## src/rtl/match_timer_ctrl.sv

```systemverilog
// Match-length timer controller for the pong game: set-time menu adjustment,
// 1 Hz countdown with pause/resume, and match end on time-out or game-over.
module match_timer_ctrl #(
    parameter int CLK_HZ       = 100000000,
    parameter int STEP         = 10,
    parameter int MIN_TIME     = 30,
    parameter int MAX_TIME     = 240,
    parameter int DEFAULT_TIME = 60
) (
    input  logic       clk,
    input  logic       reset,
    input  logic       btn_up,
    input  logic       btn_down,
    input  logic       btn_start,
    input  logic       game_over,
    output logic [7:0] max_time,
    output logic [7:0] time_left,
    output logic [1:0] state,
    output logic       running,
    output logic       sec_tick,
    output logic       time_up
);

    localparam int              PW         = (CLK_HZ > 1) ? $clog2(CLK_HZ) : 1;
    localparam logic [PW-1:0]   PRESC_LAST = PW'(CLK_HZ - 1);
    localparam logic [8:0]      STEP9      = 9'(STEP);
    localparam logic [8:0]      MIN9       = 9'(MIN_TIME);
    localparam logic [8:0]      MAX9       = 9'(MAX_TIME);
    localparam logic [7:0]      DEFAULT8   = 8'(DEFAULT_TIME);

    typedef enum logic [1:0] {
        ST_SET   = 2'd0,
        ST_RUN   = 2'd1,
        ST_PAUSE = 2'd2,
        ST_DONE  = 2'd3
    } state_t;

    state_t        state_q, state_d;
    logic [7:0]    max_time_q, max_time_d;
    logic [7:0]    time_left_q, time_left_d;
    logic [PW-1:0] presc_q, presc_d;
    logic          running_q, running_d;
    logic          sec_tick_q, sec_tick_d;
    logic          time_up_q, time_up_d;
    logic          up_prev_q, down_prev_q, start_prev_q;

    logic       up_press, down_press, start_press;
    logic       tick;
    logic [8:0] up_sum, down_diff;
    logic [7:0] max_adj;

    assign up_press    = btn_up    & ~up_prev_q;
    assign down_press  = btn_down  & ~down_prev_q;
    assign start_press = btn_start & ~start_prev_q;
    assign tick        = (presc_q == PRESC_LAST);

    // Saturating adjustment done in 9 bits so neither bound can wrap.
    always_comb begin
        up_sum    = {1'b0, max_time_q} + STEP9;
        down_diff = {1'b0, max_time_q} - STEP9;
        max_adj   = max_time_q;
        if (up_press && !down_press) begin
            max_adj = (up_sum > MAX9) ? MAX9[7:0] : up_sum[7:0];
        end else if (down_press && !up_press) begin
            max_adj = ({1'b0, max_time_q} < (MIN9 + STEP9)) ? MIN9[7:0] : down_diff[7:0];
        end
    end

    always_comb begin
        // NOTE: every output of this block gets a default first so no path leaves a latch.
        state_d     = state_q;
        max_time_d  = max_time_q;
        time_left_d = time_left_q;
        presc_d     = presc_q;
        sec_tick_d  = 1'b0;
        time_up_d   = 1'b0;

        unique case (state_q)
            ST_SET: begin
                max_time_d  = max_adj;
                time_left_d = max_adj;
                if (start_press) begin
                    state_d = ST_RUN;
                    presc_d = '0;
                end
            end

            ST_RUN: begin
                if (game_over) begin
                    state_d = ST_DONE;
                end else if (tick && (time_left_q == 8'd1)) begin
                    // Final decrement wins even over a simultaneous start press.
                    state_d     = ST_DONE;
                    presc_d     = '0;
                    time_left_d = 8'd0;
                    sec_tick_d  = 1'b1;
                    time_up_d   = 1'b1;
                end else if (start_press) begin
                    state_d = ST_PAUSE;
                end else if (tick) begin
                    presc_d     = '0;
                    time_left_d = time_left_q - 8'd1;
                    sec_tick_d  = 1'b1;
                end else begin
                    presc_d = presc_q + 1'b1;
                end
            end

            ST_PAUSE: begin
                if (game_over) begin
                    state_d = ST_DONE;
                end else if (start_press) begin
                    state_d = ST_RUN;
                end
            end

            ST_DONE: begin
                if (start_press) begin
                    state_d     = ST_SET;
                    time_left_d = max_time_q;
                end
            end

            default: state_d = ST_SET;
        endcase

        running_d = (state_d == ST_RUN);
    end

    always_ff @(posedge clk) begin
        // NOTE: sequential state uses non-blocking assignments only.
        if (reset) begin
            state_q      <= ST_SET;
            max_time_q   <= DEFAULT8;
            time_left_q  <= DEFAULT8;
            presc_q      <= '0;
            running_q    <= 1'b0;
            sec_tick_q   <= 1'b0;
            time_up_q    <= 1'b0;
            // Buttons held through reset must be released before they count.
            up_prev_q    <= 1'b1;
            down_prev_q  <= 1'b1;
            start_prev_q <= 1'b1;
        end else begin
            state_q      <= state_d;
            max_time_q   <= max_time_d;
            time_left_q  <= time_left_d;
            presc_q      <= presc_d;
            running_q    <= running_d;
            sec_tick_q   <= sec_tick_d;
            time_up_q    <= time_up_d;
            up_prev_q    <= btn_up;
            down_prev_q  <= btn_down;
            start_prev_q <= btn_start;
        end
    end

    assign max_time  = max_time_q;
    assign time_left = time_left_q;
    assign state     = state_q;
    assign running   = running_q;
    assign sec_tick  = sec_tick_q;
    assign time_up   = time_up_q;

endmodule

```

## config.mk

```make
export PLATFORM = ihp-sg13g2
export DESIGN_NAME = match_timer_ctrl
export DESIGN_NICKNAME = d
export VERILOG_FILES = /design/src/rtl/match_timer_ctrl.sv
export SDC_FILE = /design/constraint.sdc
export NUM_CORES = 1
export LEC_CHECK = 0
export ABC_AREA = 1
export ABC_CLOCK_PERIOD_IN_PS = 1200
export BUFFER_PORTS_ARGS = -buffer_cell sg13g2_buf_2
export CAP_MARGIN = 20
export CORE_MARGIN = 20
export CORE_UTILIZATION = 54
export DETAILED_ROUTE_END_ITERATION = 16
export GPL_TIMING_DRIVEN = 0
export PLACE_DENSITY = 0.78
export SLEW_MARGIN = 10
export SYNTH_ARGS = -nofsm -noshare
export SYNTH_HDL_FRONTEND = slang
export SYNTH_SLANG_ARGS = --single-unit
```

## constraint.sdc

```tcl
create_clock -name clk -period 1.2 [get_ports clk]
set_input_delay 0.12 -clock clk [delete_from_list [all_inputs] [get_ports clk]]
set_output_delay 0.12 -clock clk [all_outputs]
set_load 0.01 [all_outputs]
```

==> results of run 1 <==
-- cell usage after synthesis (all sizes together) --
master and n:
nand4 5, a21oi 30, a21o 6, nand2 78
xnor2 6, nor4 1, nor2 49, dfrbpq 51
and2 3, buf 7, nand3 21, a221oi 5
xor2 1, and3 3, inv 60, tiehi 1
o21ai 28, and4 1, nor2b 9, nor3 25
nand2b 8, a22oi 8
-- power by group --
group	switching (uW)	total, uW	internal (uW)
Combinational	540	1020	481
Clock	390	689	299
Sequential	98.6	2530	2430
Total	1030	4240	3210
-- through the flow --
stage / total power (uW) / setup slack, ns
final: 4243 / -0.4833
after global placement: 3215 / -0.3207
after CTS: 4113 / -0.3422
after global routing: 4408 / -0.5597
after detailed placement: 3248 / -0.7631
after floorplan: 3004 / -0.09880
-- cells by family after synthesis --
family / share of synthesized area, %
DFF: 44.91
and+or+nand+nor: 31.18
AOI/OAI and AO/OA: 13.99
other: 0.1305
buffers and inverters: 7.959
xor gates and xnor gates: 1.827
-- flip-flops by register name, indices dropped and copies added, names as in the netlist --
signal,cells
presc_q,27
state,2
sec_tick,1
down_prev_q,1
running,1
time_left,8
max_time,8
time_up,1
up_prev_q,1
start_prev_q,1
-- worst max-delay path by stage --
stage          cells past startpoint           end  slack, ns        start
2_1_floorplan                     12  time_left[6]       -0.1   presc_q[2]
3_3_place_gp                      11  time_left[7]      -0.32  presc_q[13]
3_5_place_dp                      13   presc_q[26]      -0.76     state[0]
4_1_cts                           15  time_left[7]      -0.34  presc_q[24]
5_1_grt                           12   presc_q[26]      -0.56   presc_q[2]
6_report                          12   presc_q[26]      -0.48   presc_q[0]
-- per-layer routing --
metal   share of wire [%]  routed length [um]  GRT usage [%]
Metal5              0.065                   9              0
Metal4                9.1                1271         0.1656
Metal3                 40                5542          12.84
Metal2                 51                7129          22.98
-- worst max-delay path, cell delays in order (launching register included) --
cell and delay (ns):
dfrbpq_2 0.21, nand2_2 0.06, nor2_2 0.09, buf_2 0.11
nand4_1 0.11, buf_1 0.11, nor3_2 0.12, nand4_1 0.11
buf_2 0.13, nor3_2 0.18, nand3_1 0.17, nand2_1 0.09
a21oi_1 0.08
-- layout make-up --
| cell class | instances | share of cell area [%] |
|---|---|---|
| Buffer | 7 | 1.712 |
| Clock buffer | 10 | 1.735 |
| Clock inverter | 5 | 0.3424 |
| Inverter | 60 | 4.816 |
| Multi-Input combinational cell | 287 | 37.14 |
| Sequential cell | 51 | 32.00 |
| Tie cell | 51 | 4.656 |
| Timing Repair Buffer | 131 | 17.60 |
-- timing repair --
item / in CTS / in global routing
hold endpoints to repair: 0 / 0
gates cloned: 0 / 0
gates resized for setup: 86 / 63
hold buffers: 0 / 0
endpoints found under the setup margin: 44 / 48
pin swaps: 30 / 34
setup buffers: 75 / 34
==> metrics.yaml, run 1 <==
violations: "setup timing"
wire_per_inst_um: 23.18
antenna_found_initial: 0
fin_cells: 602
start_util_pct: 55.89
hold-worst-slack_ns: 0.05143
grt_start_max_net_pins: 9
slew_headroom_pct: 87.62
setup_ws_ns: -0.4833
status: "finished with violations"
r2r_end: "presc_q[26]"
postLayoutCellArea_um2: 7949
hold_viol: 0
grt_usage_pct: 8.672
netlist_top_cells_area: "dfrbpq_1 45%, nand2_1 8.7%, nor2_1 5.9%"
mostFrequentLayoutCells: "78 x buf_1, 51 x tiehi, 46 x inv_1, 41 x nand2_1, 39 x buf_2"
rsz0062_at_grt: "true"
p_leak_uw: 0.1882
maxCapViolCount: 0
dpl.cell_count: 491
place_area_um2: 6278
p_per_area_nw_per_um2: 533.7
post-route-min-period_ns: 1.683
crit_path_max_fanout: 4
yosysTopAreaCellShare_pct: 44.91
ios: 27
port_buffers: 26
ys_ff_latch: 51
wl_mm: 13.95
antenna_left: 0
maxSlewViolCount: 0
arrival_ns: 1.79
tightestPinTransition_ns: 0.3105
place_congestion: 0.4770
multiInputGateArea_um2: 2952
synth_area_leader_cell: "dfrbpq_1"
fin_setup_tns_ns: -15.65
max_freq_ghz: 0.5941
htree_levels: 3
syn_to_final_growth_pct: 42.89
critPathLaunchType: "register"
drcViolationCount: 0
routed_via_density: 5.854
hp-start: "btn_down"
required_ns: 1.31
die_y_um: 141.5
fp.coreArea_um2: 9954
place_hpwl_mm: 8.157
root_buffer: "buf_4"
grt_pass1_vias: 3173
cts_made_buffers: 9
min_to: "down_prev_q"
drive_above_1_share_pct: 35.38
worstSetupPathType: "reg2reg"
finClkSkew_ns: 0.008965
dieArea_um2: 20020
synth.distinct_cells: 31
layout_commonest_cell: "buf_1"
fillerInstances: 388
utilization_pct: 79.86
tritoncts: "built"
drv_fanout: 0
placementRows: 26
synthCells: 406
reg2reg_from: "presc_q[0]"
r2r_slack_ns: -0.48
grt_pass1_wl_mm: 19.53
timing.final.crit_share_pct: 140.3
syn_area_um2: 5563
n_antenna_cell: 0
fin_nets: 604
seq_area_frac_synth_pct: 44.91
vias: 3524
ir_drop_mv: 5.898
cts.sink_count: 51
clock_latency_ns: 0.24
synth.avg_cell_area_um2: 13.70
grt_overflow: 0
rr_worst_depth: 12
clock_path_buffers: 2
yosys_warnings: 1
drt_iter0_drc: 296
nWellTaps: 0
die_x_um: 141.5
hp-class: "in2reg"
first_pass_iters: 5
clk_pin_slew_ns: 0.05
regArea_um2: 2544
crit_path_end_kind: "register"
holdPathStages: 2
setup-violations-final: 43
Power figures use the tool's default switching activity.
==> run 2: changes to the inputs <==
--- a/config.mk
+++ b/config.mk
@@ -5,12 +5,11 @@
 export SDC_FILE = /design/constraint.sdc
 export NUM_CORES = 1
 export LEC_CHECK = 0
-export ABC_AREA = 1
 export ABC_CLOCK_PERIOD_IN_PS = 1200
 export BUFFER_PORTS_ARGS = -buffer_cell sg13g2_buf_2
 export CAP_MARGIN = 20
 export CORE_MARGIN = 20
-export CORE_UTILIZATION = 54
+export CORE_UTILIZATION = 55
 export DETAILED_ROUTE_END_ITERATION = 16
 export GPL_TIMING_DRIVEN = 0
 export PLACE_DENSITY = 0.78
@@ -18,3 +17,4 @@
 export SYNTH_ARGS = -nofsm -noshare
 export SYNTH_HDL_FRONTEND = slang
 export SYNTH_SLANG_ARGS = --single-unit
+export TNS_END_PERCENT = 100
==> run 2 against run 1 <==
  * Die area up 5.5%
  * Register-to-register slack better by 0.11 ns
  * The flow still finishes with violations (setup timing)
  * First-iteration DRC count down 14%
  * Worst hold slack better by 0.013 ns
  * Non-clock buffer count down 6
  * Global-route usage down 0.12 points
  * Synthesized cell count up 4.4%
  * Cell count down 2.2%
  * Clock skew up 0.0083 ns
  * Via count up 3.6%
==> metrics.yaml, run 2 <==
top_register: "presc_q"
fin_cells: 589
utilization_pct: 76.31
grt_usage_pct: 8.554
ir_drop_mv: 5.508
maxSlewViolCount: 0
tightestPinTransition_ns: 0.3285
clock_latency_ns: 0.25
grt_pass1_vias: 3530
mostFrequentLayoutCells: "66 x buf_1, 51 x tiehi, 42 x o21ai_1, 39 x buf_2, 34 x dfrbpq_1"
slew_headroom_pct: 86.90
combPwrFrac_pct: 18.9
antenna_found_initial: 0
grt_pass1_wl_mm: 21.43
ys_ff_latch: 51
grt_overflow: 0
critPathLaunchType: "register"
postLayoutCellArea_um2: 8187
switching_share_pct: 21.51
port_buffers: 26
nWellTaps: 0
p_sw_uw: 822.9
intPower_uw: 3003
drt_iter0_drc: 256
synth_most_common_cell: "dfrbpq_1"
synth_area_leader_cell: "dfrbpq_1"
place_area_um2: 6984
p_leak_uw: 0.2172
layout_commonest_cell: "buf_1"
setup_ws_ns: -0.3686
p_seq_share_pct: 62.3
routed_via_density: 6.200
rsz0062_at_grt: "true"
dieArea_um2: 21120
fp.coreArea_um2: 10730
hold-worst-slack_ns: 0.06456
timing.final.crit_share_pct: 130.7
start_util_pct: 56.87
drv_fanout: 0
p_per_area_nw_per_um2: 467.3
synth.distinct_cells: 33
yosys-top-cells-count: "51 x dfrbpq_1, 43 x a21oi_1, 42 x o21ai_1"
seq_area_frac_synth_pct: 40.95
crit_path_max_fanout: 6
drcViolationCount: 0
largest_reg_flops: 27
status: "finished with violations"
root_buffer: "buf_4"
ios: 27
violations: "setup timing"
synthCells: 424
place_hpwl_mm: 9.488
required_ns: 1.32
place_congestion: 0.4834
first_pass_iters: 4
post-route-min-period_ns: 1.569
die_x_um: 145.3
n_antenna_cell: 0
tritoncts: "built"
clk_pin_slew_ns: 0.06
dpl.cell_count: 521
netlist_top_cells_area: "dfrbpq_1 41%, a21oi_1 6.4%, o21ai_1 6.2%"
hold_viol: 0
cts.sink_count: 51
synth.avg_cell_area_um2: 14.39
clock_path_buffers: 2
htree_levels: 3
vias: 3652
hp-class: "in2reg"
worstSetupPathType: "reg2reg"
maxCapViolCount: 0
worstPathCellList: "or4_1 > nor4_2 > nand4_1 > buf_4 > o21ai_1 > buf_4 > buf_8 > nand4_1 > mux2_1"
fin_nets: 590
placementRows: 27
drive_above_1_share_pct: 21.90
crit_slowest_cell: "or4_1"
cts_hold_buf: 0
syn_to_final_growth_pct: 34.17
grt_start_max_net_pins: 9
yosys_warnings: 1
wire_per_inst_um: 23.21
wl_mm: 13.67
arrival_ns: 1.69
max_freq_ghz: 0.6375
setup-violations-final: 41
fin_setup_tns_ns: -10.96
finClkSkew_ns: 0.01728
slowest_delay_ns: 0.24
crit_path_end_kind: "register"
die_y_um: 145.3
syn_area_um2: 6102
synth_top_flop_cell: "dfrbpq_1"
cts_made_buffers: 9
yosysTopAreaCellShare_pct: 40.95
clock_power_share_pct: 18.7
antenna_left: 0
run 2: cell types whose count changed after synthesis, sizes merged, moves of 11 or more:
cell,before,now
nand2,78,30
inv,60,17
buf,7,33
nor3,25,11
o21ai,28,42
or3,0,14
a21oi,30,43
nor2,49,38
run 2: stage by stage:
stage | power, uW | setup WS, ns
after floorplan | 2761 | -0.2132
after global placement | 2903 | -0.4069
after detailed placement | 2932 | -0.7647
after CTS | 3740 | -0.3730
after global routing | 3974 | -0.5166
final | 3826 | -0.3686
run 2: worst paths after layout:
check	endpoint	cells after the start	slack, ns	start
setup / recovery	presc_q[7]	9	-0.37	presc_q[11]
setup reg to reg	presc_q[7]	9	-0.37	presc_q[11]
hold / removal	down_prev_q	2	0.06	btn_down
hold reg to reg	presc_q[10]	2	0.31	presc_q[10]
run 2: routing by layer:
metal   vias to the layer above  track usage (%)  wire (um)  part of all wire [%]
Metal1                     1824                -          -                     -
Metal2                     1672            21.40       6640                    49
Metal3                      153            13.61       6178                    45
Metal4                        3           0.1738        841                   6.2
Metal5                        -                0          7                 0.051
run 2: area by class of cell:
cell class              instances  area (um2)
multi-input cells             322        3335
repair buffers                106        1321
plain buffers                  26       366.5
clock buffers                  11       145.2
fillers                       480        2542
flip-flops and latches         51        2529
tie cells                      51       370.1
clock inverters                 5       27.22
inverters                      17       92.53
run 2: what timing repair did:
item,in CTS,in global routing
pin swaps,37,33
setup endpoints to repair,46,46
setup buffers,80,28
resized for setup,74,37
run 2: kinds of logic after synthesis:
group / Yosys count / synth area share (%)
and+or+nand+nor: 199 / 30.93
AOI/OAI and AO/OA: 110 / 17.84
DFF: 51 / 40.95
buffers and inverters: 50 / 6.661
muxes: 7 / 2.082
xor gates and xnor gates: 6 / 1.427
other: 1 / 0.1189
run 2: critical path: cells and delay by family (launching register included):
| family | cells | cell delay, ns |
|---|---|---|
| AOI/OAI and AO/OA | 1 | 0.09 |
| buffers and inverters | 3 | 0.32 |
| DFF | 1 | 0.22 |
| muxes | 1 | 0.16 |
| and+or+nand+nor | 4 | 0.69 |
run 2: power groups by stage:
stage / Combinational (uW) / Sequential (uW) / Clock, uW
finish: 724 / 2390 / 717
global route: 782 / 2390 / 805
CTS: 637 / 2380 / 724
detailed placement: 522 / 2410 / 0
global placement: 496 / 2410 / 0
floorplan: 348 / 2410 / 0
==> run 3: changes to the inputs <==
==> config.mk (replaced) <==
export PLATFORM = ihp-sg13g2
export DESIGN_NAME = match_timer_ctrl
export DESIGN_NICKNAME = d
export VERILOG_FILES = /design/src/rtl/match_timer_ctrl.sv
export SDC_FILE = /design/constraint.sdc
export NUM_CORES = 1
export LEC_CHECK = 0
export ABC_CLOCK_PERIOD_IN_PS = 1600
export BUFFER_PORTS_ARGS = -buffer_cell sg13g2_buf_2
export CAP_MARGIN = 20
export CORE_MARGIN = 20
export CORE_UTILIZATION = 61
export DETAILED_ROUTE_END_ITERATION = 16
export GPL_TIMING_DRIVEN = 0
export PLACE_DENSITY = 0.82
export SLEW_MARGIN = 10
export SYNTH_ARGS = -nofsm -noshare
export SYNTH_HDL_FRONTEND = slang
export SYNTH_SLANG_ARGS = --single-unit
export TNS_END_PERCENT = 10
==> constraint.sdc (replaced) <==
create_clock -name clk -period 1.6 [get_ports clk]
set_input_delay 0.16 -clock clk [delete_from_list [all_inputs] [get_ports clk]]
set_output_delay 0.16 -clock clk [all_outputs]
set_load 0.01 [all_outputs]
==> run 3 against run 2 <==
  * The run now ends clean
  * Critical path depth grew 1
  * Global-route usage up 0.25 points
  * First-iteration DRC count up 27%
  * Clock skew is 0.0082 ns lower
  * Count of clock-buffer cells in the layout fell by 2
  * Die area fell by 7.2%
  * Register-to-register slack improved by 0.40 ns
  * Combinational power shrank 42%
  * Worst hold slack gained 0.044 ns
  * Design area is 9.9% lower
  * Clock power shrank 29%
  * Critical endpoint is now presc_q[10]
  * Largest cell class unchanged
  * Highest routed layer unchanged
==> metrics.yaml, run 3 (same netlist as run 2, synthesis figures left out) <==
status: "completed"
antenna_left: 0
required_ns: 1.70
clock_latency_ns: 0.24
nWellTaps: 0
hp-class: "in2reg"
port_buffers: 26
wire_per_inst_um: 23.14
die_x_um: 140.0
post-route-min-period_ns: 1.566
start_util_pct: 64.67
crit_path_end_kind: "register"
maxSlewViolCount: 0
critPathLaunchType: "register"
mostFrequentLayoutCells: "51 x tiehi, 49 x buf_1, 42 x o21ai_1, 40 x dfrbpq_1"
place_area_um2: 6853
clock_path_buffers: 2
total_power_uw: 2713
fin_cells: 552
grt_overflow: 0
rr_worst_depth: 10
timing.final.crit_share_pct: 97.86
clk_pin_slew_ns: 0.06
die_y_um: 140.0
drive_above_1_share_pct: 15.04
place_congestion: 0.4930
tritoncts: "built"
startpoint: "presc_q[0]"
finClkSkew_ns: 0.009062
crit_path_max_fanout: 6
place_hpwl_mm: 9.435
p_leak_uw: 0.1702
first_pass_iters: 5
htree_levels: 3
grt_usage_pct: 8.805
grt_start_max_net_pins: 9
cts.sink_count: 51
fp.coreArea_um2: 9435
root_buffer: "buf_4"
drt_iter0_drc: 326
ios: 27
grt_pass1_vias: 3360
grt_pass1_wl_mm: 20.02
maxCapViolCount: 0
setup-violations-final: 0
cts_made_buffers: 9
rsz0062_at_grt: "true"
crit_end: "presc_q[10]"
r2r_end: "presc_q[10]"
dieArea_um2: 19600
slew_headroom_pct: 87.26
wl_mm: 12.77
r2r_slack_ns: 0.03
ir_drop_mv: 2.772
antenna_found_initial: 0
dpl.cell_count: 521
drv_fanout: 0
routed_via_density: 6.192
layout_commonest_cell: "tiehi"
top_register: "presc_q"
cts_hold_buf: 0
n_antenna_cell: 0
reg2reg_from: "presc_q[0]"
drcViolationCount: 0
vias: 3418
syn_to_final_growth_pct: 20.90
worstSetupPathType: "reg2reg"
postLayoutCellArea_um2: 7377
tightestPinTransition_ns: 0.3194
arrival_ns: 1.66
placementRows: 25
max_freq_ghz: 0.6387
p_per_area_nw_per_um2: 367.8
largest_reg_flops: 27
fin_nets: 555
hold_viol: 0
run 3: worst max-delay path, stage by stage, from the launching register on:
cell and delay, ns:
dfrbpq_1 0.25, nand4_1 0.12, buf_4 0.11, nor4_2 0.16
nand4_1 0.14, buf_4 0.11, o21ai_1 0.09, buf_4 0.13
buf_8 0.08, nand4_1 0.13, a21oi_1 0.12
run 3: where the power goes:
part	total [uW]	switching, uW	internal (uW)
registers	1790	29.2	1760
logic	417	249	168
clock network	509	292	217
run 3: worst min-delay path by stage:
stage                       end         from  depth (start not counted)
finish              down_prev_q     btn_down                          2
global route          up_prev_q       btn_up                          2
CTS                   up_prev_q       btn_up                          2
detailed placement  presc_q[26]  presc_q[26]                          2
global placement    presc_q[10]  presc_q[10]                          2
floorplan           down_prev_q     btn_down                          1
run 3: area by class of cell:
class / instances / area (um2)
buffer: 29 / 317.5
clock buffer: 9 / 130.6
timing repair buffer: 68 / 687.7
sequential: 51 / 2518
clock inverter: 5 / 27.22
inverter: 17 / 92.53
tie: 51 / 370.1
multi-input combinational: 322 / 3233
fill: 416 / 2058
run 3: routing by layer:
metal / wire length, um / GRT usage, %
Metal2: 5923 / 20.98
Metal3: 6137 / 14.85
Metal4: 694 / 0.1194
Metal5: 19 / 0
run 3: through the flow:
stage / hold slack, ns / setup TNS [ns] / utilization (%) / worst slack (ns)
after global routing: 0.09479 / -0.7866 / 78.19 / -0.09764
after detailed placement: 0.3131 / -8.153 / 72.63 / -0.4124
after global placement: 0.2868 / -0.005994 / 71.02 / -0.005994
after floorplan: 0.2688 / 0 / - / 0.1238
final: 0.1084 / 0 / 78.19 / 0.03423
after CTS: 0.09651 / 0 / 75.98 / 0.0009230
run 3: timing repair:
item                                    4_1_cts  5_1_grt
gates resized for setup                      25       28
pin swaps                                     7       20
setup buffers                                13        9
endpoints found under the hold margin         0        0
endpoints found under the setup margin       31       30
